### src/rtl/res_switch_ctrl_if.sv
// ---------------------------------------------------------------------------
// res_switch_ctrl_if
// Signal bundle between the resolution-switch controller and its surroundings
// (button toggle, MMCM, pattern generator).
//
// Handshake: req_xga is a CLK-synchronous level, not a pulse. The controller
// samples it only while busy=0 (IDLE). A mismatch against xga starts a
// sequence, and busy rises on the next cycle. While busy=1, changes on req_xga
// are held off. They are looked at again on the first IDLE cycle. No ready
// signal is needed: busy is the only back-pressure.
//
//   req_xga   requested resolution, 1=XGA 0=VGA          (to controller)
//   vsync_x   active-low vsync, display-clock domain     (to controller)
//   locked    MMCM lock, asynchronous                    (to controller)
//   clk_sel   MMCM display-clock select, 1=65 MHz        (from controller)
//   xga       active resolution for the pattern gen      (from controller)
//   pat_rst   active-high pattern generator reset        (from controller)
//   blank     forces RGB to zero                         (from controller)
//   busy      high in every state except IDLE            (from controller)
//   err       sticky lock-timeout flag                   (from controller)
//   dbg_state FSM state: 0=INIT 1=IDLE 2=ARM 3=HOLD 4=SWITCH 5=WAIT_LOCK
//             6=RELEASE                                  (from controller)
// ---------------------------------------------------------------------------
interface res_switch_ctrl_if;
  logic       req_xga;
  logic       vsync_x;
  logic       locked;
  logic       clk_sel;
  logic       xga;
  logic       pat_rst;
  logic       blank;
  logic       busy;
  logic       err;
  logic [2:0] dbg_state;

  modport master (
    output req_xga, vsync_x, locked,
    input  clk_sel, xga, pat_rst, blank, busy, err, dbg_state
  );

  modport slave (
    input  req_xga, vsync_x, locked,
    output clk_sel, xga, pat_rst, blank, busy, err, dbg_state
  );
endinterface

### src/rtl/res_switch_ctrl.sv
// ---------------------------------------------------------------------------
// res_switch_ctrl
// Sequences a VGA <-> XGA resolution change in the 100 MHz system domain.
// The sequence is: blank, wait for vsync, hold the pattern generator in
// reset, switch the MMCM clock select, wait for lock, release reset, and
// un-blank on the next frame. The same path performs the power-up bring-up.
// In that case reset is held until the first lock.
//
// Ports:
//   clk    system clock, 100 MHz
//   rst_n  asynchronous active-low reset
//   bus    res_switch_ctrl_if.slave (see interface header for signals)
//
// Parameters (all in clk cycles):
//   RST_HOLD      pattern reset held in HOLD before clk_sel changes
//   LOCK_WAIT     time after a clk_sel change during which lock is ignored
//   LOCK_TIMEOUT  time in INIT/WAIT_LOCK before err is raised
//   VS_TIMEOUT    maximum wait for a vsync falling edge
// ---------------------------------------------------------------------------
module res_switch_ctrl #(
  parameter int unsigned RST_HOLD     = 16,
  parameter int unsigned LOCK_WAIT    = 64,
  parameter int unsigned LOCK_TIMEOUT = 1048576,
  parameter int unsigned VS_TIMEOUT   = 2000000
) (
  input  logic             clk,
  input  logic             rst_n,
  res_switch_ctrl_if.slave bus
);

  localparam int unsigned MAX_AB = (RST_HOLD > LOCK_WAIT) ? RST_HOLD : LOCK_WAIT;
  localparam int unsigned MAX_CD = (LOCK_TIMEOUT > VS_TIMEOUT) ? LOCK_TIMEOUT : VS_TIMEOUT;
  localparam int unsigned MAX_P  = (MAX_AB > MAX_CD) ? MAX_AB : MAX_CD;
  localparam int unsigned CW     = $clog2(MAX_P + 1);

  localparam logic [CW-1:0] C_RH_M1   = CW'(RST_HOLD - 1);
  localparam logic [CW-1:0] C_LW_M1   = CW'(LOCK_WAIT - 1);
  localparam logic [CW-1:0] C_VS_M1   = CW'(VS_TIMEOUT - 1);
  localparam logic [CW-1:0] C_LOCK_TO = CW'(LOCK_TIMEOUT);

  typedef enum logic [2:0] {
    S_INIT      = 3'd0,
    S_IDLE      = 3'd1,
    S_ARM       = 3'd2,
    S_HOLD      = 3'd3,
    S_SWITCH    = 3'd4,
    S_WAIT_LOCK = 3'd5,
    S_RELEASE   = 3'd6
  } state_t;

  state_t        state;
  logic [CW-1:0] cnt;
  logic [CW-1:0] cnt_inc;
  logic          tgt;

  // Two-flop synchronisers. vs_d is a third flop that is used only for edge
  // detection.
  logic vs_m, vs_s, vs_d;
  logic lock_m, lock_s;
  logic vs_fall;

  logic clk_sel_q, xga_q, pat_rst_q, blank_q, busy_q, err_q;

  assign vs_fall = vs_d & ~vs_s;

  // The counter never wraps. In INIT and WAIT_LOCK it is additionally held at
  // LOCK_TIMEOUT below.
  assign cnt_inc = (cnt == {CW{1'b1}}) ? cnt : cnt + CW'(1);

  always_ff @(posedge clk or negedge rst_n) begin
    if (!rst_n) begin
      vs_m      <= 1'b0;
      vs_s      <= 1'b0;
      vs_d      <= 1'b0;
      lock_m    <= 1'b0;
      lock_s    <= 1'b0;
      state     <= S_INIT;
      cnt       <= '0;
      tgt       <= 1'b0;
      clk_sel_q <= 1'b0;
      xga_q     <= 1'b0;
      pat_rst_q <= 1'b1;
      blank_q   <= 1'b1;
      busy_q    <= 1'b1;
      err_q     <= 1'b0;
    end else begin
      vs_m   <= bus.vsync_x;
      vs_s   <= vs_m;
      vs_d   <= vs_s;
      lock_m <= bus.locked;
      lock_s <= lock_m;

      case (state)
        S_INIT: begin
          if (lock_s) begin
            state     <= S_RELEASE;
            cnt       <= '0;
            pat_rst_q <= 1'b0;
            xga_q     <= clk_sel_q;
          end else begin
            if (cnt != C_LOCK_TO) cnt <= cnt_inc;
            // err appears on the same cycle that cnt reaches LOCK_TIMEOUT.
            if (cnt_inc >= C_LOCK_TO) err_q <= 1'b1;
          end
        end

        S_IDLE: begin
          if (!lock_s) begin
            state     <= S_INIT;
            cnt       <= '0;
            pat_rst_q <= 1'b1;
            blank_q   <= 1'b1;
            busy_q    <= 1'b1;
          end else if (bus.req_xga != xga_q) begin
            state   <= S_ARM;
            cnt     <= '0;
            tgt     <= bus.req_xga;
            blank_q <= 1'b1;
            busy_q  <= 1'b1;
          end
        end

        // A vsync edge seen during the IDLE cycle that starts the request is
        // not counted here. Only edges seen while already in ARM count.
        S_ARM: begin
          if (vs_fall || cnt == C_VS_M1) begin
            state     <= S_HOLD;
            cnt       <= '0;
            pat_rst_q <= 1'b1;
          end else begin
            cnt <= cnt_inc;
          end
        end

        // clk_sel moves on the transition into SWITCH, so it is already valid
        // in the first SWITCH cycle.
        S_HOLD: begin
          if (cnt == C_RH_M1) begin
            state     <= S_SWITCH;
            cnt       <= '0;
            clk_sel_q <= tgt;
          end else begin
            cnt <= cnt_inc;
          end
        end

        // Lock is ignored here. The MMCM may still report the old lock.
        S_SWITCH: begin
          if (cnt == C_LW_M1) begin
            state <= S_WAIT_LOCK;
            cnt   <= '0;
          end else begin
            cnt <= cnt_inc;
          end
        end

        S_WAIT_LOCK: begin
          if (lock_s) begin
            state     <= S_RELEASE;
            cnt       <= '0;
            pat_rst_q <= 1'b0;
            xga_q     <= clk_sel_q;
          end else begin
            if (cnt != C_LOCK_TO) cnt <= cnt_inc;
            if (cnt_inc >= C_LOCK_TO) err_q <= 1'b1;
          end
        end

        S_RELEASE: begin
          if (!lock_s) begin
            state     <= S_INIT;
            cnt       <= '0;
            pat_rst_q <= 1'b1;
            blank_q   <= 1'b1;
          end else if (vs_fall || cnt == C_VS_M1) begin
            state   <= S_IDLE;
            cnt     <= '0;
            blank_q <= 1'b0;
            busy_q  <= 1'b0;
          end else begin
            cnt <= cnt_inc;
          end
        end

        default: begin
          state     <= S_INIT;
          cnt       <= '0;
          pat_rst_q <= 1'b1;
          blank_q   <= 1'b1;
          busy_q    <= 1'b1;
        end
      endcase
    end
  end

  assign bus.clk_sel   = clk_sel_q;
  assign bus.xga       = xga_q;
  assign bus.pat_rst   = pat_rst_q;
  assign bus.blank     = blank_q;
  assign bus.busy      = busy_q;
  assign bus.err       = err_q;
  assign bus.dbg_state = state;

endmodule

### src/flat_wrapper.sv
// flat-port wrapper written by rule: the top's interface ports become plain ports
module res_switch_ctrl_flat 
#(
  parameter int unsigned RST_HOLD     = 16,
  parameter int unsigned LOCK_WAIT    = 64,
  parameter int unsigned LOCK_TIMEOUT = 1048576,
  parameter int unsigned VS_TIMEOUT   = 2000000
)
  (clk, rst_n, bus_req_xga, bus_vsync_x, bus_locked, bus_clk_sel, bus_xga, bus_pat_rst, bus_blank, bus_busy, bus_err, bus_dbg_state);
  res_switch_ctrl_if bus_i ();
  input  logic clk;
  input  logic rst_n;
  input wire logic [$bits(bus_i.req_xga)-1:0] bus_req_xga;
  input wire logic [$bits(bus_i.vsync_x)-1:0] bus_vsync_x;
  input wire logic [$bits(bus_i.locked)-1:0] bus_locked;
  output wire logic [$bits(bus_i.clk_sel)-1:0] bus_clk_sel;
  output wire logic [$bits(bus_i.xga)-1:0] bus_xga;
  output wire logic [$bits(bus_i.pat_rst)-1:0] bus_pat_rst;
  output wire logic [$bits(bus_i.blank)-1:0] bus_blank;
  output wire logic [$bits(bus_i.busy)-1:0] bus_busy;
  output wire logic [$bits(bus_i.err)-1:0] bus_err;
  output wire logic [$bits(bus_i.dbg_state)-1:0] bus_dbg_state;
  assign bus_i.req_xga = bus_req_xga;
  assign bus_i.vsync_x = bus_vsync_x;
  assign bus_i.locked = bus_locked;
  assign bus_clk_sel = bus_i.clk_sel;
  assign bus_xga = bus_i.xga;
  assign bus_pat_rst = bus_i.pat_rst;
  assign bus_blank = bus_i.blank;
  assign bus_busy = bus_i.busy;
  assign bus_err = bus_i.err;
  assign bus_dbg_state = bus_i.dbg_state;
  res_switch_ctrl #(.RST_HOLD(RST_HOLD), .LOCK_WAIT(LOCK_WAIT), .LOCK_TIMEOUT(LOCK_TIMEOUT), .VS_TIMEOUT(VS_TIMEOUT)) u_core (.clk(clk), .rst_n(rst_n), .bus(bus_i));
endmodule
### config.mk
export PLATFORM = asap7
export DESIGN_NAME = res_switch_ctrl_flat
export DESIGN_NICKNAME = d
export VERILOG_FILES = /design/src/rtl/res_switch_ctrl_if.sv /design/src/rtl/res_switch_ctrl.sv /design/src/flat_wrapper.sv
export SDC_FILE = /design/constraint.sdc
export NUM_CORES = 1
export LEC_CHECK = 0
export BUFFER_PORTS_ARGS = -buffer_cell BUFx2_ASAP7_75t_R
export CAP_MARGIN = 20
export CORE_ASPECT_RATIO = 0.75
export CORE_MARGIN = 3
export CORE_UTILIZATION = 40
export CORNER = BC
export CTS_CLUSTER_DIAMETER = 10
export DETAILED_ROUTE_END_ITERATION = 8
export MAX_ROUTING_LAYER = M5
export PLACE_DENSITY = 0.61
export RECOVER_POWER = 50
export REMOVE_ABC_BUFFERS = 1
export SYNTH_ARGS = -nofsm -noshare
export SYNTH_HDL_FRONTEND = slang
export SYNTH_SLANG_ARGS = --single-unit
### constraint.sdc
# times in ps, capacitances in fF
create_clock -name clk -period 455 [get_ports clk]
set_input_delay 45.5 -clock clk [delete_from_list [all_inputs] [get_ports clk]]
set_output_delay 45.5 -clock clk [all_outputs]
set_load 2 [all_outputs]
---- Word-level counts from Yosys, hierarchy flattened ----
Cells that the tools add are included.
word-level totals
  flip-flop bits (word level) ............. 36
  bits in latches ......................... 0
  RAM bits ................................ 0
  memory bits (read-only) ................. 0
  bits of input ports ..................... 5
  output and inout bits ................... 9
  logic and storage cells ................. 88
  memories kept ........................... 0
cells by class
  add/sub/neg operators ................... 1
  multiply operators ...................... 0
  divide/modulo/power cells ............... 0
  $lt $le $gt $ge ......................... 1
  equality and inequality tests ........... 22
  shifts and indexed selects .............. 0
  multiplexer cells ....................... 30
  bitwise operators ....................... 5
  reductions and logical operators ........ 15
operator list
  cell                                                        number
  two-way mux 21 bit                                          9
  one-hot mux 21 bit (6 select lines)                         1
  == test 21 bit (second input constant)                      2
  two-way mux 3 bit                                           8
  adder 21 x 1 -> 21 bit (second input constant)              1
  == test 21 x 4 -> 1 bit (second input constant)             1
  == test 21 x 6 -> 1 bit (second input constant)             1
  greater-or-equal comparator 21 bit (second input constant)  1
  != test 21 bit (second input constant)                      1
  one-hot mux 3 bit (6 select lines)                          1
  != test 2 x 1 -> 1 bit (second input constant)              6
  == test 3 bit (second input constant)                       3
  AND reduction 3 bit                                         3
  two-way mux 1 bit                                           8
  AND reduction 4 bit                                         2
  == test 3 x 2 -> 1 bit (second input constant)              2
  != test 3 bit (second input constant)                       2
  one-hot mux 1 bit (3 select lines)                          2
  AND reduction 2 bit                                         3
  AND reduction 6 bit                                         1
  OR reduction 2 bit                                          3
  OR reduction 5 bit                                          1
  inverter 1 bit                                              4
  one-hot mux 1 bit (4 select lines)                          1
  7 further kinds                                             7

---- Depth between registers and ports, before layout ----
Gate-level depths: netlist of the first run.
  word-level depth ........................ 6
  mapped depth ............................ 8
  depth with buffers taken out ............ 6

---- Worst setup path after synthesis of the first run ----
OpenSTA, ideal clock, no wires.
  path kind ............................... register to register
  start ................................... register u_core.cnt[0]
  end ..................................... register u_core.cnt[14]
  setup time .............................. 14.6 ps
  arrival ................................. 236.3 ps
  data required time ...................... 440.4 ps
  setup slack ............................. 204.0 ps
  stages on the path, launching flop included .. 9
  buffers on the path ..................... 2
  period minus slack after synthesis ...... 251.0 ps
  cells stage by stage .................... DFFASRHQNx1 -> OR4x1 -> BUFx6f -> OR3x2 -> OR2x2 -> BUFx2 -> OR4x1 -> XOR2x2 -> AND2x2
on the way
  word-level cells in the longest chain between the ends .. 5
  elaborated cells on any way between the ends .. 17
  those cells by class .................... add/sub: 1; eq/ne: 6; mux: 8; reduce/logical: 2
ends and longest elaborated chain
  item                                                    line                                                                   RTL
  from (decl)                                             res_switch_ctrl.sv:52                                                  logic [CW-1:0] cnt;
  from (signal assigned)                                  res_switch_ctrl.sv:101                                                 if (cnt != C_LOCK_TO) cnt <= cnt_inc;
  from (signal assigned)                                  res_switch_ctrl.sv:131                                                 cnt <= cnt_inc;
  from (signal assigned)                                  res_switch_ctrl.sv:143                                                 cnt <= cnt_inc;
  adder 21 x 1 -> 21 bit, or another cell as far along    res_switch_ctrl.sv:68                                                  assign cnt_inc = (cnt == {CW{1'b1}}) ? cnt : cnt + CW'(1);
  two-way mux 21 bit or logical OR 1 bit (tied branches)  res_switch_ctrl.sv:68, res_switch_ctrl.sv:126, res_switch_ctrl.sv:175
  two-way mux 21 bit (on tied branches)                   -
  two-way mux 21 bit (on tied branches)                   res_switch_ctrl.sv:158, res_switch_ctrl.sv:170
  one-hot mux 21 bit (6 select lines)                     res_switch_ctrl.sv:93                                                  case (state)
Parallel ways exist; a longest one is shown, timed or not. The select of a mux whose other input is x is not followed.
A chain may end at the register's enable or synchronous reset.

---- Worst setup path in the final report of the first run ----
  start ................................... register u_core.state[2] (netlist: u_core.bus.dbg_state[2])
  end ..................................... register u_core.cnt[10]
on the way
  word-level cells in the longest chain between the ends .. 4
  elaborated cells on any way between the ends .. 12
  those cells by class .................... eq/ne: 8; mux: 1; reduce/logical: 3
ends and longest elaborated chain
  item                                                line                    RTL
  from (decl)                                         res_switch_ctrl.sv:51   state_t state;
  from (signal assigned)                              res_switch_ctrl.sv:77   state <= S_INIT;
  from (signal assigned)                              res_switch_ctrl.sv:96   state <= S_RELEASE;
  from (signal assigned)                              res_switch_ctrl.sv:109  state <= S_INIT;
  == test 3 bit or logical NOT 3 bit (tied branches)  res_switch_ctrl.sv:93
  OR reduction 2 bit (no source line)                 -
  != test 3 x 1 -> 1 bit (no source line)             -
  AND reduction 2 bit (no source line)                -
Parallel ways exist; a longest one is shown, timed or not.

==> results.json, run 1 <==
{
  "final_layout_size_suffix_gt1_share_pct": 20.7,
  "fp.dieW_um": 16.3,
  "cts.hold.buffers_added": 2,
  "p_leak_nw": 16.8,
  "p_int_mw": 0.213,
  "hold_depth": 2,
  "worstPathCellList": "XNOR2x2, AND3x1, AO31x2, AOI21x1, NAND2x2, AND3x1",
  "power_mw": 0.406,
  "fin_nets": 280,
  "max-slew-margin-rel_pct": 59.5,
  "cts_buffers": 5,
  "period_needed_ps": 291,
  "clkTransAtPathRegs_ps": 30,
  "vdd_drop_max_mv": 3.17,
  "start_util_pct": 42.7,
  "synth_warnings": 1,
  "htree_levels": 2,
  "grt_pass1_wl_mm": 1.01,
  "crit_path_start_kind": "register",
  "cts_root_buf": "BUFx2",
  "ys_ff_latch": 36,
  "fin_area_um2": 35.8,
  "antenna_cells": 0,
  "timing.clock.skew_ps": 4.22,
  "drc": 0,
  "hold_path_class": "in2reg",
  "regArea_um2": 13.6,
  "p_sw_mw": 0.193,
  "grt_use_total_pct": 4.31,
  "vias_per_cell": 6.93,
  "dp_hpwl_um": 450,
  "drtPass1Iterations": 4,
  "p_clk_share_pct": 16.1,
  "slew_viol_final": 0,
  "rsz0062_at_grt": "no",
  "fill_cells": 407,
  "finalWirelength_um": 615,
  "cpLargestDelayFamily": "simple AND/OR/NAND/NOR gates",
  "period_share_pct": 64.0,
  "reg2reg_depth": 6,
  "die_area_um2": 225,
  "yosysSeqAreaShare_pct": 42.5,
  "end_kind": "register",
  "syn_avg_cell_area_um2": 0.139,
  "wl_per_cell_um": 1.86,
  "cp_data_arrival_time_ps": 318,
  "setup_tns_ps": 0,
  "ctsResizeCount": 0,
  "swShare_pct": 47.5,
  "worst-path-buf-inv": 0,
  "syn2layout_area_growth_pct": 11.7,
  "layoutNonFillerInstCount": 330,
  "async_flop_share_pct": 100,
  "final-setup-viol-count": 0,
  "powerDensity_nw_per_um2": 11300,
  "grt-ovfl-total": 0,
  "critPathRequiredTime_ps": 482,
  "cts_tree": "built",
  "cts_setup_buffers": 0,
  "postRouteAntennaNets": 0,
  "combPwrFrac_pct": 49.9,
  "dp.cells": 320,
  "critPathMaxFanout": 26,
  "cpMaxStageDelayCell": "DFFASRHQNx1",
  "insertion_delay_ps": 40,
  "synth_cell_types": 34,
  "dpl_cell_area_um2": 35.1,
  "clk_path_buf_depth": 2,
  "hold_viol": 0,
  "first_iter_violations": 45,
  "synth_flop_cell": "DFFASRHQNx1",
  "grt_max_degree": 37,
  "grt_pass1_vias": 2008,
  "coreArea_um2": 75.2,
  "pin_count": 14,
  "die_h_um": 13.8,
  "crit_top_cell": "AND3x1",
  "syn_area_um2": 32.1,
  "worstSetupPathType": "reg2reg",
  "cpPeakStageDelay_ps": 82,
  "rows": 27,
  "outcome": "finished, final reports clean",
  "synth_cells": 230,
  "worst_pin_slew_ps": 130,
  "numPortBuffers": 13,
  "drv_cap": 0,
  "clkSinkCount": 36,
  "gp_congestion": 0.612,
  "fin_util_pct": 47.7,
  "fmax_mhz": 3430,
  "num_vias": 2286,
  "cp.depth": 6,
  "p_seq_share_pct": 33.9,
  "multiInputGateArea_um2": 16.3
}
through the flow:
step	hold WS (ps)	worst slack, ps
global placement	30.9	173
global route	9.30	154
detailed placement	31.8	170
floorplan	19.7	194
finish	12.7	164
CTS	11.6	164
power by group through the flow:
stage | registers (mW) | clock network [mW] | logic, mW
3_3_place_gp | 0.140 | 0 | 0.204
4_1_cts | 0.138 | 0.0672 | 0.204
5_1_grt | 0.140 | 0.0708 | 0.213
3_5_place_dp | 0.140 | 0 | 0.203
6_report | 0.138 | 0.0656 | 0.203
2_1_floorplan | 0.136 | 0 | 0.169
synth_stat cells, drive strengths merged, types with 5 or more instances:
| cell | count | area (µm²) |
|---|---|---|
| DFFASRHQN | 36 | 13.6 |
| AND3 | 14 | 1.22 |
| OA21 | 5 | 0.510 |
| OR3 | 17 | 1.50 |
| AND4 | 8 | 0.816 |
| INV | 22 | 0.977 |
| OAI21 | 6 | 0.700 |
| AND2 | 8 | 0.700 |
| OR4 | 16 | 1.65 |
| OR2 | 9 | 0.787 |
| NOR2 | 7 | 0.612 |
| BUF | 12 | 1.06 |
| NAND2 | 16 | 1.46 |
| AOI21 | 7 | 0.816 |
| AO21 | 18 | 1.57 |
metal layers:
layer	wire length [µm]	GRT usage, %	up-vias
M6	0	-	0
M5	13	0.734	0
M1	-	-	871
M3	270	5.74	111
M2	284	8.58	1291
M7	0	-	-
M4	46	1.10	13
path summary, 6_finish.rpt:
check	start	endpoint	slack, ps
min reg2reg	u_core.lock_m$_DFF_PN0_	u_core.lock_s$_DFF_PN0_	32
max	u_core.bus.dbg_state[2]$_DFFE_PN0P_	u_core.cnt[10]$_DFFE_PN0P_	164
min in group asynchronous	rst_n	u_core.cnt[19]$_DFFE_PN0P_	20
max in group asynchronous	rst_n	u_core.bus.pat_rst$_DFFE_PN1P_	386
min	bus_vsync_x	u_core.vs_m$_DFF_PN0_	13
max reg2reg	u_core.bus.dbg_state[2]$_DFFE_PN0P_	u_core.cnt[10]$_DFFE_PN0P_	164
kinds of logic after synthesis:
family,synth area share [%]
and+or+nand+nor,31.6
AOI/OAI and AO/OA,16.9
DFF,42.5
buffers and inverters,6.36
xor gates and xnor gates,2.50
other,0.136
state kept, by name, indices dropped and copies added, names as in the netlist:
| signal | flops |
|---|---|
| u_core.bus.busy | 1 |
| u_core.lock_s | 1 |
| u_core.lock_m | 1 |
| u_core.vs_d | 1 |
| u_core.vs_m | 1 |
| u_core.bus.blank | 1 |
| u_core.bus.err | 1 |
| u_core.bus.clk_sel | 1 |
| u_core.bus.dbg_state | 3 |
| u_core.cnt | 21 |
| u_core.tgt | 1 |
| u_core.vs_s | 1 |
| u_core.bus.pat_rst | 1 |
| u_core.bus.xga | 1 |
area by class of cell:
type                    instances  share of cell area (%)
clock buffers                   5                    1.02
clock inverters                 3                   0.732
inverters                      22                    2.73
multi-input cells             159                    45.6
flip-flops and latches         36                    38.1
well taps                      54                    4.39
tie cells                      36                    4.39
repair buffers                 15                    3.05
cells in the final DEF (no fill, tap or decap):
cell | netlist | routed
DFFASRHQNx1 | 36 | 36
TIEHIx1 | 1 | 36
INVx1 | 21 | 21
BUFx2 | 7 | 20
AO21x1 | 18 | 18
OR3x1 | 16 | 16
OR4x1 | 15 | 15
NAND2x1 | 15 | 15
AND3x1 | 14 | 14
OR2x2 | 9 | 9
AND4x1 | 8 | 8
AND2x2 | 8 | 8
AOI21x1 | 7 | 7
NOR2x1 | 7 | 7
OAI21x1 | 6 | 6
OA21x2 | 5 | 5
AND5x1 | 4 | 4
XOR2x2 | 4 | 4
AO22x1 | 4 | 4
NOR3x1 | 3 | 3
NAND3x1 | 2 | 2
OA211x2 | 2 | 2
OAI22x1 | 2 | 2
AOI22x1 | 2 | 2
AO32x1 | 2 | 2
INVx2 | 1 | 1
XNOR2x2 | 1 | 1
AO31x2 | 1 | 1
OR3x2 | 1 | 1
OR4x2 | 1 | 1
NAND2x2 | 1 | 1
OR5x1 | 1 | 1
INVx4 | 0 | 1
INVx5 | 0 | 1
INVx3 | 0 | 1
No activity file was read; power rests on OpenSTA's default activity.
==> run 2, diff against run 1 <==
Settings changed: PLACE_DENSITY 0.61 to 0.63.
Clock period 455 ps to 245 ps, I/O delays scaled along.
==> results.json, run 2 (same netlist as run 1, synthesis figures left out) <==
{
  "ctsResizeCount": 0,
  "wl_m2_um": 298,
  "outcome": "finished, final reports clean",
  "fin_util_pct": 52.0,
  "p_seq_share_pct": 27.2,
  "final_cell_mix": "DFFASRHQNx1, TIEHIx1, BUFx3",
  "vias_per_cell": 6.58,
  "syn2layout_area_growth_pct": 21.9,
  "dp.cells": 343,
  "fill_cells": 397,
  "p_sw_mw": 0.358,
  "dp_hpwl_um": 481,
  "pin_count": 14,
  "cts_tree": "built",
  "rsz0062_at_grt": "yes",
  "p_leak_nw": 21.3,
  "period_needed_ps": 239,
  "grt_pass1_vias": 2127,
  "grt_max_degree": 37,
  "critPathRequiredTime_ps": 279,
  "postRouteAntennaNets": 0,
  "fin_nets": 315,
  "place_ws_ps": 6.98,
  "worst_pin_slew_ps": 124,
  "hold_path_class": "in2async",
  "num_vias": 2400,
  "timing.clock.skew_ps": 3.95,
  "layoutNonFillerInstCount": 365,
  "regMostFlops": "u_core.cnt",
  "whs_ps": 4.75,
  "numPortBuffers": 13,
  "crit_path_start_kind": "register",
  "max-slew-margin-rel_pct": 61.4,
  "gp_congestion": 0.629,
  "htree_levels": 2,
  "grt_pass1_wl_mm": 1.05,
  "grt_use_total_pct": 4.50,
  "period_share_pct": 97.5,
  "p_clk_share_pct": 16.7,
  "die_area_um2": 225,
  "vdd_drop_max_mv": 9.82,
  "cp_data_arrival_time_ps": 273,
  "dr_wl_m4_um": 50,
  "drc": 0,
  "insertion_delay_ps": 39,
  "antenna_cells": 0,
  "power_mw": 0.819,
  "worstSetupPathType": "reg2reg",
  "final_layout_size_suffix_gt1_share_pct": 29.6,
  "dr_wl_m3_um": 277,
  "coreArea_um2": 75.2,
  "finalWirelength_um": 640,
  "grt-ovfl-total": 0,
  "drv_cap": 0,
  "hold_viol": 0,
  "start_util_pct": 42.7,
  "final-setup-viol-count": 0,
  "die_h_um": 13.8,
  "drtPass1Iterations": 4,
  "p_int_mw": 0.461,
  "slew_viol_final": 0,
  "clkTransAtPathRegs_ps": 25,
  "cts_root_buf": "BUFx2",
  "wl_per_cell_um": 1.75,
  "swShare_pct": 43.8,
  "cts_buffers": 5,
  "fp.dieW_um": 16.3,
  "combPwrFrac_pct": 56.1,
  "clkSinkCount": 36,
  "rows": 27,
  "critPathMaxFanout": 21,
  "first_iter_violations": 51,
  "clk_path_buf_depth": 2,
  "fin_ws_ps": 6.13,
  "largest_reg_flops": 21,
  "fmax_mhz": 4190,
  "end_kind": "register",
  "powerDensity_nw_per_um2": 20900
}
-- run 2: cell types whose count changed in the layout (fill, tap and decap cells not counted) --
cell,change
INVx5,-1
BUFx3,+31
INVx4,-1
BUFx12,+1
BUFx2,+3
BUFx6f,+2
-- run 2: metal layers --
metal,global-route usage [%],share of wire [%],vias up
M5,0.664,2.2,0
M4,1.15,7.8,15
M6,-,0,0
M1,-,-,941
M2,9.25,47,1324
M7,-,0,-
M3,5.82,43,120
-- run 2: worst paths after layout --
kind                                      startpoint                           end  slack (ps)  cells after the start
setup / recovery           u_core.cnt[2]$_DFFE_PN0P_    u_core.cnt[15]$_DFFE_PN0P_           6                      6
hold / removal                                 rst_n    u_core.cnt[19]$_DFFE_PN0P_           5                      1
setup reg to reg           u_core.cnt[2]$_DFFE_PN0P_    u_core.cnt[15]$_DFFE_PN0P_           6                      6
hold reg to reg              u_core.lock_m$_DFF_PN0_       u_core.lock_s$_DFF_PN0_          32                      1
max in group asynchronous                      rst_n  u_core.bus.blank$_DFFE_PN1P_         191                      1
min in group clk                         bus_vsync_x         u_core.vs_m$_DFF_PN0_           5                      3
-- run 2: cell type report --
cell class	count	area (µm²)	share of cell area, %
clock buffers	7	0.671	1.72
clock inverters	1	0.0729	0.186
inverters	22	0.977	2.50
multi-input cells	159	16.3	41.8
flip-flops and latches	36	13.6	34.9
well taps	54	1.57	4.03
tie cells	36	1.57	4.03
repair buffers	50	4.24	10.9
-- run 2: repair_timing --
| item | in CTS | in global routing |
|---|---|---|
| hold buffers | 4 | 0 |
| endpoints found under the hold margin | 2 | 0 |
| setup buffers | 0 | 10 |
| endpoints found under the setup margin | 0 | 17 |
-- run 2: power by group through the flow --
stage                     Combinational, mW  Sequential, mW  Clock, mW
final                                 0.460           0.222      0.137
after global routing                  0.479           0.224      0.147
after CTS                             0.448           0.225      0.140
after detailed placement              0.445           0.230          0
after global placement                0.444           0.230          0
after floorplan                       0.314           0.252          0
-- run 2: through the flow --
stage	cell area, µm²	TNS, ps
after CTS	38.2	0
after global placement	37.2	0
after global routing	39.1	-0.944
after detailed placement	37.2	0
after floorplan	32.5	-254
final	39.1	0
-- run 2: critical path, stage by stage (launching register included) --
cell and delay [ps]:
DFFASRHQNx1 46, OR4x1 33, OR3x2 31, OR4x2 39
AOI21x1 17, NAND2x2 25, OA211x2 40
==> run 3, diff against run 2 <==
Settings changed: PLACE_DENSITY 0.63 to 0.61.
Clock period 245 ps to 220 ps, I/O delays scaled along.
==> results.json, run 3 (same netlist as run 1, synthesis figures left out) <==
{
  "outcome": "finished with violations",
  "violations": "negative setup slack",
  "worstPathCellList": "OR4x1, OR3x2, OR4x2, AOI21x1, AND5x1, AO21x1",
  "crit_path_start_kind": "register",
  "fin_area_um2": 44.1,
  "end_kind": "register",
  "hold_path_class": "in2reg",
  "rows": 27,
  "htree_levels": 2,
  "first_iter_violations": 92,
  "start_util_pct": 42.7,
  "syn2layout_area_growth_pct": 37.4,
  "final_cell_mix": "BUFx3, DFFASRHQNx1, TIEHIx1",
  "dp_hpwl_um": 529,
  "finalWirelength_um": 736,
  "dpl_cell_area_um2": 40.8,
  "period_needed_ps": 230,
  "cts_tree": "built",
  "hold_viol": 0,
  "cpPeakStageDelay_ps": 46,
  "insertion_delay_ps": 40,
  "cp_data_arrival_time_ps": 256,
  "worstSetupPathType": "reg2reg",
  "cpMaxStageDelayCell": "DFFASRHQNx1",
  "powerDensity_nw_per_um2": 24600,
  "drtPass1Iterations": 3,
  "clkTransAtPathRegs_ps": 28,
  "largest_reg_flops": 21,
  "wl_per_cell_um": 1.78,
  "grt_max_degree": 37,
  "drv_cap": 0,
  "critPathMaxFanout": 4,
  "postRouteAntennaNets": 0,
  "dr_wl_m3_um": 330,
  "die_h_um": 13.8,
  "cts_root_buf": "BUFx2",
  "dr_wl_m4_um": 72,
  "fp.dieW_um": 16.3,
  "p_leak_nw": 27.6,
  "setup_tns_ps": -57.4,
  "clk_path_buf_depth": 2,
  "final_common_cell": "BUFx3",
  "coreArea_um2": 75.2,
  "place_ws_ps": -9.51,
  "fmax_mhz": 4360,
  "pin_count": 14,
  "numPortBuffers": 13,
  "final-setup-viol-count": 14,
  "vdd_drop_max_mv": 7.62,
  "period_share_pct": 104,
  "fin_nets": 364,
  "rsz0062_at_grt": "yes",
  "drc": 0,
  "clkSinkCount": 36,
  "antenna_cells": 0,
  "fill_cells": 415,
  "grt-ovfl-total": 0,
  "die_area_um2": 225,
  "gp_congestion": 0.619,
  "regArea_um2": 13.6,
  "num_vias": 2717,
  "final_layout_size_suffix_gt1_share_pct": 40.3,
  "vias_per_cell": 6.56,
  "regMostFlops": "u_core.cnt",
  "worst_pin_slew_ps": 130,
  "grt_use_total_pct": 4.80,
  "multiInputGateArea_um2": 17.1,
  "fin_ws_ps": -9.62,
  "grt_pass1_vias": 2349,
  "wl_m2_um": 319,
  "timing.clock.skew_ps": 3.86,
  "fin_util_pct": 58.6,
  "max-slew-margin-rel_pct": 59.5,
  "critPathRequiredTime_ps": 247,
  "slew_viol_final": 0,
  "cts_buffers": 5,
  "grt_pass1_wl_mm": 1.13
}
==> run 3: timing repair <==
action                                  CTS  global route
setup buffers                             3             9
resized for setup                         7             5
gates cloned                              0             4
pin swaps                                19            21
hold endpoints to repair                  2             3
hold buffers                              4             2
endpoints found under the setup margin   23            23
==> run 3: final timing paths <==
| check | start | end | slack (ps) | depth (start not counted) |
|---|---|---|---|---|
| setup / recovery | u_core.cnt[3]$_DFFE_PN0P_ | u_core.bus.dbg_state[0]$_DFFE_PN0P_ | -10 | 6 |
| hold / removal | bus_locked | u_core.lock_m$_DFF_PN0_ | 2 | 3 |
| setup reg to reg | u_core.cnt[3]$_DFFE_PN0P_ | u_core.bus.dbg_state[0]$_DFFE_PN0P_ | -10 | 6 |
| hold reg to reg | u_core.lock_m$_DFF_PN0_ | u_core.lock_s$_DFF_PN0_ | 32 | 1 |
| max in group asynchronous | rst_n | u_core.bus.blank$_DFFE_PN1P_ | 163 | 2 |
| min in group asynchronous | rst_n | u_core.cnt[17]$_DFFE_PN0P_ | 8 | 2 |
==> run 3: worst max-delay path: cells and delay by family (launching register included) <==
| family | cells | cell delay (ps) |
|---|---|---|
| and+or+nand+nor | 4 | 135 |
| DFF | 1 | 46 |
| AOI/OAI and AO/OA | 2 | 34 |
==> run 3: where the power goes <==
group          switching (mW)  total, mW  internal [mW]
clock network          0.0909      0.158         0.0671
logic                   0.347      0.681          0.333
registers              0.0279      0.246          0.218
==> run 3: cell type report <==
class	instances	share of cell area, %
inverters	22	2.25
multi-input cells	162	38.8
flip-flops and latches	36	31.0
tie cells	36	3.57
repair buffers	96	19.1
well taps	54	3.57
clock inverters	2	0.364
clock buffers	6	1.36
==> run 3: through the flow <==
stage               power [mW]  hold WS, ps  std cells
floorplan                0.631        -3.79        253
global placement         0.833         23.3        384
detailed placement       0.835         23.2        384
CTS                      0.996         1.19        399
global route              1.12        0.890        414
finish                    1.08         2.10        414
==> run 3: metal layers <==
layer	part of all wire, %	GRT usage [%]
M5	1.9	0.664
M3	45	6.50
M7	0	-
M2	43	9.69
M6	0	-
M4	9.8	1.13
